`src/rtl/tff_mod_counter_pkg.sv`:
```
// Shared constants and next-value helpers for the toggle-flop modulo counter.
// Values are carried as 32-bit unsigned so one definition serves every WIDTH.
package tff_mod_counter_pkg;

    localparam logic DIR_UP = 1'b1;
    localparam logic DIR_DN = 1'b0;

    // Out-of-range states (only reachable when MODULUS < 2**WIDTH) recover to 0.
    function automatic int unsigned next_count(input int unsigned q,
                                               input logic        up_dn,
                                               input int unsigned modulus);
        int unsigned r;
        if (q >= modulus)
            r = 0;
        else if (up_dn == DIR_UP)
            r = (q == modulus - 1) ? 0 : q + 1;
        else
            r = (q == 0) ? modulus - 1 : q - 1;
        return r;
    endfunction

    function automatic int unsigned clamp_load(input int unsigned load_val,
                                               input int unsigned modulus);
        return (load_val >= modulus) ? modulus - 1 : load_val;
    endfunction

endpackage

```
`src/rtl/tff_mod_counter_cell.sv`:
```
// Single toggle flip-flop with synchronous active-high reset.
module tff_cell_sync (
    input  logic clk,
    input  logic rst,
    input  logic t,
    output logic q
);

    always_ff @(posedge clk) begin
        if (rst)
            q <= 1'b0;
        else
            q <= q ^ t;
    end

endmodule

```
`src/rtl/tff_mod_counter.sv`:
```
// Up/down modulo-N counter: a shared next-state generator drives a chain of
// T cells through t = q ^ q_next; adds terminal count and a sticky wrap flag.
module tff_mod_counter
    import tff_mod_counter_pkg::*;
#(
    parameter int WIDTH   = 4,
    parameter int MODULUS = 16
) (
    input  logic             clk,
    input  logic             rst,
    input  logic             en,
    input  logic             up_dn,
    input  logic             load,
    input  logic [WIDTH-1:0] load_val,
    output logic [WIDTH-1:0] q,
    output logic             tc,
    output logic             wrap
);

    localparam logic [WIDTH-1:0] MOD_LAST = WIDTH'(MODULUS - 1);

    logic [WIDTH-1:0] q_next;
    logic [WIDTH-1:0] t;

    // Reset is not folded in here; each cell clears itself on rst.
    always_comb begin
        q_next = q;
        if (load)
            q_next = WIDTH'(clamp_load(32'(load_val), MODULUS));
        else if (en)
            q_next = WIDTH'(next_count(32'(q), up_dn, MODULUS));
    end

    assign t  = q ^ q_next;

    assign tc = en & ~load &
                (((up_dn == DIR_UP) & (q == MOD_LAST)) |
                 ((up_dn == DIR_DN) & (q == '0)));

    always_ff @(posedge clk) begin
        if (rst)
            wrap <= 1'b0;
        else if (load)
            wrap <= 1'b0;
        else if (tc)
            wrap <= 1'b1;
    end

    for (genvar i = 0; i < WIDTH; i++) begin : g_cell
        tff_cell_sync u_cell (
            .clk (clk),
            .rst (rst),
            .t   (t[i]),
            .q   (q[i])
        );
    end

endmodule

```
`config.mk`:
```
export PLATFORM = asap7
export DESIGN_NAME = tff_mod_counter
export DESIGN_NICKNAME = d
export VERILOG_FILES = /design/src/rtl/tff_mod_counter_pkg.sv /design/src/rtl/tff_mod_counter_cell.sv /design/src/rtl/tff_mod_counter.sv
export SDC_FILE = /design/constraint.sdc
export NUM_CORES = 1
export LEC_CHECK = 0
export ABC_CLOCK_PERIOD_IN_PS = 146
export BUFFER_PORTS_ARGS = -buffer_cell BUFx2_ASAP7_75t_R
export CAP_MARGIN = 20
export CORE_AREA = 1 1 5.1 5.3
export CORNER = BC
export CTS_CLUSTER_DIAMETER = 25
export DETAILED_ROUTE_END_ITERATION = 6
export DIE_AREA = 0 0 6.1 6.3
export MAX_ROUTING_LAYER = M5
export SLEW_MARGIN = 15
export SYNTH_ARGS = -nofsm -noshare
export SYNTH_HDL_FRONTEND = slang
export SYNTH_SLANG_ARGS = --single-unit
```
`constraint.sdc`:
```
# times in ps, capacitances in fF
create_clock -name clk -period 146 [get_ports clk]
set_clock_uncertainty 15 [all_clocks]
set_input_delay 29.2 -clock clk [delete_from_list [all_inputs] [get_ports clk]]
set_output_delay 29.2 -clock clk [all_outputs]
set_load 2 [all_outputs]
```
`asap7_excerpts/config.mk`:
```
# Excerpt of asap7/config.mk
# A value set with ?= is a default, which the design's own settings replace.
export DONT_USE_CELLS          = *x1p*_ASAP7* *xp*_ASAP7*
export DONT_USE_CELLS          += SDF* ICG*
export IO_PLACER_H             ?= M4
export IO_PLACER_V             ?= M5
export PLACE_DENSITY ?= 0.60
export MIN_ROUTING_LAYER       ?= M2
export MIN_CLK_ROUTING_LAYER   ?= M4
export MAX_ROUTING_LAYER       ?= M7
```
`asap7_excerpts/tech.lef`:
```
# Excerpt of asap7/lef/asap7_tech_1x_201209.lef
LAYER M1
  TYPE ROUTING ;
  DIRECTION VERTICAL ;
  PITCH 0.036 ;
  WIDTH 0.018 ;
END M1
LAYER M2
  TYPE ROUTING ;
  DIRECTION HORIZONTAL ;
  WIDTH 0.018 ;
  PITCH 0.045 0.036 ;
END M2
LAYER M3
  TYPE ROUTING ;
  DIRECTION VERTICAL ;
  PITCH 0.036 ;
  WIDTH 0.018 ;
END M3
LAYER M4
  TYPE ROUTING ;
  DIRECTION HORIZONTAL ;
  PITCH 0.048 ;
  WIDTH 0.024 ;
END M4
LAYER M5
  TYPE ROUTING ;
  DIRECTION VERTICAL ;
  PITCH 0.048 ;
  WIDTH 0.024 ;
END M5
LAYER M6
  TYPE ROUTING ;
  DIRECTION HORIZONTAL ;
  PITCH 0.064 ;
  WIDTH 0.032 ;
END M6
LAYER M7
  TYPE ROUTING ;
  DIRECTION VERTICAL ;
  PITCH 0.064 ;
  WIDTH 0.032 ;
  TYPE ROUTING ;
  DIRECTION VERTICAL ;
END M7
# Excerpt of asap7/lef/asap7sc7p5t_28_R_1x_220121a.lef
SITE asap7sc7p5t
  CLASS CORE ;
  SIZE 0.054 BY 0.270 ;
END asap7sc7p5t
```
`asap7_excerpts/setRC.tcl`:
```
# Excerpt of asap7/setRC.tcl
# kohm/um and fF/um, for estimates until the routed wires are extracted.
set_layer_rc -layer M2 -resistance 4.62311E-02 -capacitance 1.84542E-01
set_layer_rc -layer M3 -resistance 3.63251E-02 -capacitance 1.53955E-01
set_layer_rc -layer M4 -resistance 2.03083E-02 -capacitance 1.89434E-01
set_layer_rc -layer M5 -resistance 1.93005E-02 -capacitance 1.71593E-01
set_layer_rc -layer M6 -resistance 1.18619E-02 -capacitance 1.76146E-01
set_layer_rc -layer M7 -resistance 1.25311E-02 -capacitance 1.47030E-01
set_wire_rc -signal -resistance 3.23151E-02 -capacitance 1.73323E-01
set_wire_rc -clock -resistance 5.13971E-02 -capacitance 1.44549E-01
```
`asap7_excerpts/cells.lib`:
```
/* An excerpt, not the whole library; the values are those that the flow read. Cells: for some kinds
   of gate, the type with the most total area after synthesis of run 1. It also covers part of the
   worst setup path after layout of run 1. Delay tables are given for some arcs of that path.
   Further tables are examples, with their first few index points only. Units and nominal
   conditions, the same in each file, are given once. Everything else is left out. */
/* asap7/lib/NLDM/asap7sc7p5t_AO_RVT_FF_nldm_211120.lib.gz */
library (asap7sc7p5t_AO_RVT_FF_nldm_211120) {
  delay_model : table_lookup;
  capacitive_load_unit (1,ff);
  leakage_power_unit : "1pW";
  time_unit : "1ps";
  voltage_unit : "1V";
  nom_temperature : 0;
  nom_voltage : 0.77;
  operating_conditions (PVT_0P77V_0C) {
    process : 1;
    temperature : 0;
    voltage : 0.77;
  }
  cell (AO32x1_ASAP7_75t_R) {
    area : 0.11664;
    leakage_power () {
      value : 81.0493;
    }
    pin (Y) {
      direction : output;
      function : "(A1 * A2 * A3) + (B1 * B2)";
      max_capacitance : 46.08;
    }
    pin (A1) {
      direction : input;
      capacitance : 0.555933;
    }
    pin (A2) {
      direction : input;
      capacitance : 0.469737;
    }
    pin (A3) {
      direction : input;
      capacitance : 0.517448;
    }
    pin (B1) {
      direction : input;
      capacitance : 0.485909;
    }
    pin (B2) {
      direction : input;
      capacitance : 0.443089;
    }
  }
}
/* asap7/lib/NLDM/asap7sc7p5t_SIMPLE_RVT_FF_nldm_211120.lib.gz */
library (asap7sc7p5t_SIMPLE_RVT_FF_nldm_250407) {
  lu_table_template (delay_template_7x7) {
    variable_1 : input_net_transition;
    variable_2 : total_output_net_capacitance;
  }
  power_lut_template (power_template_7x7) {
    variable_1 : input_transition_time;
    variable_2 : total_output_net_capacitance;
  }
  cell (AND2x2_ASAP7_75t_R) {
    area : 0.08748;
    cell_leakage_power : 91.3895;
    leakage_power () {
      value : 91.3895;
    }
    pin (Y) {
      direction : output;
      function : "(A * B)";
      max_capacitance : 92.16;
      internal_power () {
        related_pin : "B";
        rise_power (power_template_7x7) {
          index_1 ("5, 10, 20");
          index_2 ("1.44, 2.88");
          values ( \
            "0.577474, 0.596758", \
            "0.568742, 0.585598", \
            "0.557753, 0.568179" \
          );
        }
      }
    }
    pin (A) {
      direction : input;
      capacitance : 0.565527;
    }
    pin (B) {
      direction : input;
      capacitance : 0.577011;
    }
  }
  cell (NAND2x1_ASAP7_75t_R) {
    area : 0.08748;
    pin (Y) {
      direction : output;
      function : "(!A) + (!B)";
      max_capacitance : 46.08;
      timing () {
        related_pin : "B";
        timing_sense : negative_unate;
        timing_type : combinational;
        cell_fall (delay_template_7x7) {
          index_1 ("5, 10, 20, 40, 80, 160, 320");
          index_2 ("0.72, 1.44, 2.88, 5.76, 11.52, 23.04, 46.08");
          values ( \
            "5.07962, 6.60964, 9.56679, 15.401, 26.994, 50.1675, 96.4414", \
            "6.2146, 8.04685, 11.0664, 16.9149, 28.5445, 51.6913, 98.0291", \
            "7.52647, 9.95867, 13.8238, 19.9753, 31.6101, 54.7895, 101.113", \
            "9.01385, 12.2779, 17.3905, 25.3686, 37.7962, 60.9974, 107.375", \
            "10.4924, 14.7092, 21.5665, 32.2384, 48.427, 73.4517, 119.847", \
            "11.2839, 16.9624, 26.0131, 40.2937, 61.8858, 94.5008, 144.766", \
            "10.0819, 17.6799, 29.8127, 48.5209, 77.6413, 121.129, 186.739" \
          );
        }
      }
    }
    pin (A) {
      direction : input;
      capacitance : 1.07898;
    }
    pin (B) {
      direction : input;
      capacitance : 1.08055;
    }
  }
}
/* asap7/lib/NLDM/asap7sc7p5t_SEQ_RVT_FF_nldm_220123.lib */
library (asap7sc7p5t_SEQ_RVT_FF_nldm_220123) {
  lu_table_template (delay_template_7x7) {
    variable_1 : input_net_transition;
    variable_2 : total_output_net_capacitance;
  }
  power_lut_template (passive_power_template_7x1) {
    variable_1 : input_transition_time;
  }
  cell (DFFHQNx1_ASAP7_75t_R) {
    area : 0.2916;
    leakage_power () {
      value : 150.698;
    }
    pin (QN) {
      direction : output;
      function : "IQN";
      max_capacitance : 46.08;
      timing () {
        related_pin : "CLK";
        timing_sense : non_unate;
        timing_type : rising_edge;
        cell_rise (delay_template_7x7) {
          index_1 ("5, 10, 20, 40, 80, 160, 320");
          index_2 ("0.72, 1.44, 2.88, 5.76, 11.52, 23.04, 46.08");
          values ( \
            "33.7549, 37.0862, 42.5329, 51.6495, 67.6078, 98.0141, 158.312", \
            "35.3278, 38.6193, 44.0722, 53.2093, 69.1807, 99.5755, 159.863", \
            "37.8917, 41.225, 46.6707, 55.7888, 71.7458, 102.15, 162.447", \
            "41.5975, 44.9369, 50.3807, 59.4977, 75.4545, 105.863, 166.15", \
            "46.4214, 49.7606, 55.2055, 64.3239, 80.2705, 110.691, 170.977", \
            "52.6827, 56.0193, 61.4665, 70.5944, 86.5556, 116.977, 177.287", \
            "60.1412, 63.481, 68.9239, 78.0464, 94.0076, 124.42, 184.711" \
          );
        }
      }
    }
    pin (CLK) {
      direction : input;
      capacitance : 0.52201;
      internal_power () {
        when : "(!D * !QN)";
        fall_power (passive_power_template_7x1) {
          index_1 ("5, 10");
          values ( \
            "0.729938, 0.724046" \
          );
        }
      }
    }
    pin (D) {
      direction : input;
      capacitance : 0.62135;
    }
    ff (IQN,IQNN) {
      clocked_on : "CLK";
      next_state : "!D";
    }
  }
}
```
# The excerpt's cells in the synthesized netlist of run 1
[synth_cell_usage]
columns = ["lib_cell", "n", "total_area_um2"]
rows = [
  ["DFFHQNx1", 5, 1.458],
  ["AND2x2", 4, 0.350],
  ["AO32x1", 3, 0.350],
  ["NAND2x1", 3, 0.262],
  ["types not in the excerpt (20)", 36, 3.251],
  ["total", 51, 5.672],
]

# Slew, load and delay along the final worst setup path of run 1
# Extracted parasitics: loads include the wires, and delays are computed at the effective capacitance, not at the whole load.
[layout_launch]
path_type = "flip-flop to output port"
launch_clk_at_ps = 26.9
[layout_path_arcs]
columns = ["lib_cell", "arc", "edges", "input_wire_delay_ps", "input_transition_ps", "fanout", "load_cap_fF", "arc_delay_ps"]
rows = [
  ["DFFHQNx1", "CLK to QN", "rise to rise", 0.0, 9.9, 4, 3.38, 45.5],
  ["NAND2x1", "B to Y", "rise to fall", 0.2, 29.2, 2, 1.46, 11.0],
  ["OR3x2", "B to Y", "fall to fall", 0.1, 14.4, 2, 1.97, 27.0],
  ["NAND2x1", "B to Y", "fall to rise", 0.2, 11.6, 2, 1.33, 10.0],
  ["AND4x1", "A to Y", "rise to rise", 0.1, 13.5, 1, 0.79, 21.4],
  ["BUFx3", "A to Y", "rise to rise", 0.1, 10.9, 1, 2.10, 14.0],
]
[layout_path_end]
arrival_ps = 156.7
t_required_ps = 101.8
path_slack_ps = -54.9

==> results of run 1 <==
==> cells by family (layout without fill, tap and decap cells) <==
logic type | count (synthesis) | count (layout) | synth area share, %
compound gates | 7 | 7 | 13.6
buf+inv | 13 | 44 | 12.9
simple gates | 23 | 23 | 39.3
flops | 5 | 5 | 25.7
xor+xnor | 3 | 3 | 8.48
==> critical path, cell delays in order, from the launching register on <==
cell      delay [ps]
DFFHQNx1          46
NAND2x1           11
OR3x2             27
NAND2x1           10
AND4x1            21
BUFx3             14
==> cells in the final DEF (no fill, tap or decap), types with 2 or more instances in the layout <==
cell type,Yosys,routed
BUFx3,0,16
BUFx2,4,13
BUFx6f,0,6
INVx1,7,5
AND2x2,4,4
DFFHQNx1,5,4
NAND2x1,3,3
AO32x1,3,3
INVx3,1,2
OR3x2,2,2
AND4x1,2,2
OR3x1,2,2
XNOR2x2,2,2
OR4x1,2,2
==> area by class of cell <==
cell class,count,area [µm²],share of cell area (%)
Multi-Input combinational cell,33,3.66,37.6
Timing Repair Buffer,31,2.93,30.1
Sequential cell,5,1.47,15.1
Tap cell,30,0.875,8.98
Inverter,9,0.510,5.24
Clock buffer,4,0.292,2.99
==> flip-flops by register name, summed over array words and instances (netlist names) <==
signal,cells
g_cell.u_cell.q,4
wrap,1
==> metrics by stage <==
step | setup slack (ps) | total power (W) | cells | instance area, µm² | hold WS, ps
floorplan | -20.3 | 0.000103 | 51 | 5.69 | 25.3
global placement | -27.4 | 0.000132 | 105 | 8.57 | 30.6
detailed placement | -28.0 | 0.000133 | 105 | 8.57 | 31.4
CTS | -55.2 | 0.000209 | 113 | 9.83 | 15.2
global route | -61.5 | 0.000214 | 112 | 9.74 | 14.1
finish | -54.9 | 0.000206 | 112 | 9.74 | 15.1
==> how the worst min path moves through the flow <==
stage	depth (start not counted)	to	slack, ps	start
2_1_floorplan	1	g_cell[1].u_cell.q	25	load
3_3_place_gp	2	wrap	31	wrap
3_5_place_dp	2	wrap	31	wrap
4_1_cts	2	g_cell[1].u_cell.q	15	load
5_1_grt	2	g_cell[1].u_cell.q	14	load
6_report	2	g_cell[1].u_cell.q	15	load
==> report_power, final <==
part / internal (W) / switching, W / total (W)
Combinational: 0.0000519 / 0.0000328 / 0.0000846
Clock: 0.0000359 / 0.0000240 / 0.0000600
Sequential: 0.0000575 / 0.00000391 / 0.0000614
Total: 0.000145 / 0.0000607 / 0.000206
==> layer usage <==
metal / share of wire, % / wire length (µm) / GRT usage [%] / vias to the layer above
M5: 5.9 / 7 / 3.05 / 0
M1: - / - / - / 235
M2: 41 / 49 / 9.56 / 268
M3: 45 / 53 / 8.38 / 22
M7: 0 / 0 / - / -
M4: 6.7 / 8 / 2.18 / 13
M6: 0 / 0 / - / 0
==> what timing repair did <==
action                                  in CTS  in global routing
endpoints found under the setup margin       8                  8
hold buffers                                 0                  0
gates resized for setup                     18                  2
setup buffers                                5                  4
pin swaps                                   11                  6
==> run metrics, run 1 <==
status=finished with violations; failing checks=setup timing; critical path peak fanout=4; ys flop type=DFFHQNx1; Initial Util=34.6%; top-count cell post-synth=INVx1; # port buffers=14; asr flop ratio synth=0%; period utilisation layout=138%; Yosys top cell by area=DFFHQNx1; DRT iter0 DRCs=4; Total Routing Usage GR=a little over 6%; Post-DP HPWL=95 µm; vias=538; top cells by count, synth=7 x INVx1, 5 x DFFHQNx1, 4 x AND2x2, 4 x BUFx2; global-route wire length before repair=224 µm; CP Capture Type=output port; Synth Warn #=1; Clock Sinks=5; WL/cell=1.06 µm; Worst Setup EP=tc; Yosys reg bits=5; WS Path Type=register to output port; Worst R2R Setup Slack=-24 ps; core footprint=16.4 µm²; Layout Nets=between 90 and 100; maximum number of pins on one net before global-route repair=8; synthesized area per cell=about 0.11 µm²; n_diodes=0; max frequency=4.98 GHz; H-tree depth=1; Worst-path clk slew=10 ps; max cap viols=0; cell leakage power=6.87 nW; worst rel slew slack=90.9%; RSZ-0062 raised after global routing=true; Synth area leaders=DFFHQNx1 26%, AND2x2 6.2%, AO32x1 6.2%; worst min path class=input pin to register; Detailed Route WL=119 µm; row count=15; Worst EP arrival=157 ps; Max Slew Vio Count=0; GRT overflow=0; first-pass iteration count of the detailed router=2; reg2reg start=g_cell[0].u_cell.q; GP Congestion=0.496; I/O pins=15; DRC=0; Synth cell types=24; clock tree buffer depth=2; fin util=59.4%; Synthesized Nets=60; post-synth top area share=25.7%; Final Setup Violations=8; Setup TNS=-126 ps; proportion of layout cells with a drive suffix above 1=67.1%; final hold viol count=0; CP Launch Type=register; worst skew pair latency=27 ps; Mapped Area=5.67 µm²; DIE WIDTH=6.10 µm; Tmin final=201 ps; Worst Path Required=between 100 and 150 ps; Synth Instances=51; Area Overhead vs Synth=71.7%; Die ar.=roughly 38 µm²; TritonCTS clock tree=built; Worst Slack Setup Final=-54.9 ps; reg2reg end=g_cell[1].u_cell.q; Die Ht=6.30 µm; CP startpoint=g_cell[1].u_cell.q; via/cell ratio=4.80; number of buffers created by CTS=3; slew of the pin with the lowest slew margin=roughly 30 ps; Power per Cell Area=between 20000 and 25000 nW/µm²; vias in the first global route=589; fill cell count=between 90 and 100; clock root buffer=BUFx2; Max VDD drop=4470 µV; post-route ant nets=0; Reg2Reg Depth=5; register area share after synthesis=25.7%
(Power assumes the default switching activity.)
==> run 2, diff against run 1 <==
--- a/config.mk
+++ b/config.mk
@@ -14,6 +14,7 @@
 export DETAILED_ROUTE_END_ITERATION = 6
 export DIE_AREA = 0 0 6.1 6.3
 export MAX_ROUTING_LAYER = M5
+export REMOVE_ABC_BUFFERS = 1
 export SLEW_MARGIN = 15
 export SYNTH_ARGS = -nofsm -noshare
 export SYNTH_HDL_FRONTEND = slang
==> run metrics, run 2 (same netlist as run 1, synthesis figures left out) <==
Worst-path clk slew=around 10 ps; worst min path class=input pin to register; max reg flops=4; Hold-fix buffers, CTS=0; cell leakage power=6.55 nW; Placed Area=8.56 µm²; status=finished with violations; Multi-input gate area=roughly 3.5 µm²; CP Launch Type=register; GP Congestion=0.503; reg2reg start=g_cell[0].u_cell.q; fin util=a little under three fifths; failing checks=setup timing; clock root buffer=BUFx2; Hold Path Sink=g_cell[1].u_cell.q; most flop-heavy register=g_cell.u_cell.q; max cap viols=0; Worst EP arrival=approximately 150 ps; period utilisation layout=136%; worst skew pair latency=27 ps; Clock Sinks=5; Hold Path Depth=2; Power per Cell Area=21700 nW/µm²; number of buffers created by CTS=3; Setup TNS=-117 ps; maximum number of pins on one net before global-route repair=8; DRC=0; max frequency=5.05 GHz; Total Routing Usage GR=just over 6%; critical path peak fanout=3; slew of the pin with the lowest slew margin=25.9 ps; Tmin final=just under 200 ps; Reg2Reg Depth=5; Detailed Route WL=126 µm; Design Power=0.000203 W; n_diodes=0; DRT iter0 DRCs=3; H-tree depth=1; fill cell count=100; row count=15; Post-DP HPWL=104 µm; dpl ws=-28.3 ps; Max VDD drop=just over 4000 µV; I/O pins=15; proportion of layout cells with a drive suffix above 1=63.0%; clock tree buffer depth=2; Worst Slack Setup Final=-51.9 ps; Die ar.=approximately 38 µm²; reg2reg end=g_cell[1].u_cell.q; TritonCTS clock tree=built; commonest non-fill, non-tap cell in the layout=BUFx3; Initial Util=between 30% and 40%; Area Overhead vs Synth=65.3%; vias in the first global route=570; biggest regs=g_cell.u_cell.q x4, wrap x1; commonest non-fill, non-tap cells in the layout=16 x BUFx3, 13 x BUFx2, 5 x INVx1, 5 x DFFHQNx1, 5 x BUFx6f; vias=roughly 560; RSZ-0062 raised after global routing=true; sequential standard cell area=1.46 µm²; GRT overflow=0; via/cell ratio=5.04; Max Slew Vio Count=0; WS Path Type=register to output port; final hold viol count=0; Design Area, Final=between 9 and 10 µm²; DIE WIDTH=6.10 µm; core footprint=16.4 µm²; WL/cell=1.14 µm; post-route ant nets=0; Worst Path Required=102 ps; # port buffers=14; Worst R2R Setup Slack=-19 ps; CP Capture Type=output port; first-pass iteration count of the detailed router=2; worst rel slew slack=around nine tenths; Die Ht=6.30 µm; Layout Nets=91; worst hold start=load; global-route wire length before repair=218 µm; Final Setup Violations=8
## run 2: changes by cell type in the layout (fill, tap and decap cells not counted)
cell,delta
INVx2,+1
AND3x1,+1
AND3x4,-1
NOR2x2,-1
NOR2x1,+1
INVx4,-1
DFFHQNx2,-1
DFFHQNx1,+1
BUFx6f,-1
## run 2: how the worst max path moves through the flow
stage / startpoint / endpoint / slack (ps) / depth (start not counted)
floorplan: g_cell[0].u_cell.q / tc / -27 / 4
global placement: up_dn / tc / -28 / 6
detailed placement: up_dn / tc / -28 / 6
CTS: g_cell[1].u_cell.q / tc / -52 / 5
global route: g_cell[1].u_cell.q / tc / -57 / 5
finish: g_cell[0].u_cell.q / tc / -52 / 5
## run 2: worst max-delay path, stage by stage, from the launching register on
cell      delay [ps]
DFFHQNx1          43
NAND2x1           11
OR3x2             26
NAND2x1           10
AND4x1            23
BUFx3             14
## run 2: layout make-up
| class | instances | area share (%) |
|---|---|---|
| clock buffers | 4 | 3.11 |
| inverters | 9 | 5.13 |
| multi-input cells | 33 | 37.2 |
| flip-flops and latches | 5 | 15.6 |
| well taps | 30 | 9.33 |
| repair buffers | 30 | 29.7 |
## run 2: repair_timing
action,4_1_cts,5_1_grt
endpoints found under the setup margin,8,8
setup buffers,3,3
gates resized for setup,13,3
pin swaps,3,1
## run 2: power by group
part / switching (W) / total (W) / internal, W
logic: 0.0000318 / 0.0000815 / 0.0000498
clock network: 0.0000249 / 0.0000609 / 0.0000360
registers: 0.00000350 / 0.0000607 / 0.0000572
total: 0.0000602 / 0.000203 / 0.000143
## run 2: stage by stage
step | hold WS (ps) | cells
floorplan | 25.3 | 47
finish | 14.9 | 111
global route | 14.0 | 111
CTS | 14.9 | 110
global placement | 30.9 | 105
detailed placement | 30.9 | 105
## run 2: metal layers
metal / routed length (µm) / track usage, %
M7: 0 / -
M6: 0 / -
M5: 7 / 2.83
M4: 9 / 1.95
M3: 64 / 9.52
M2: 45 / 8.49
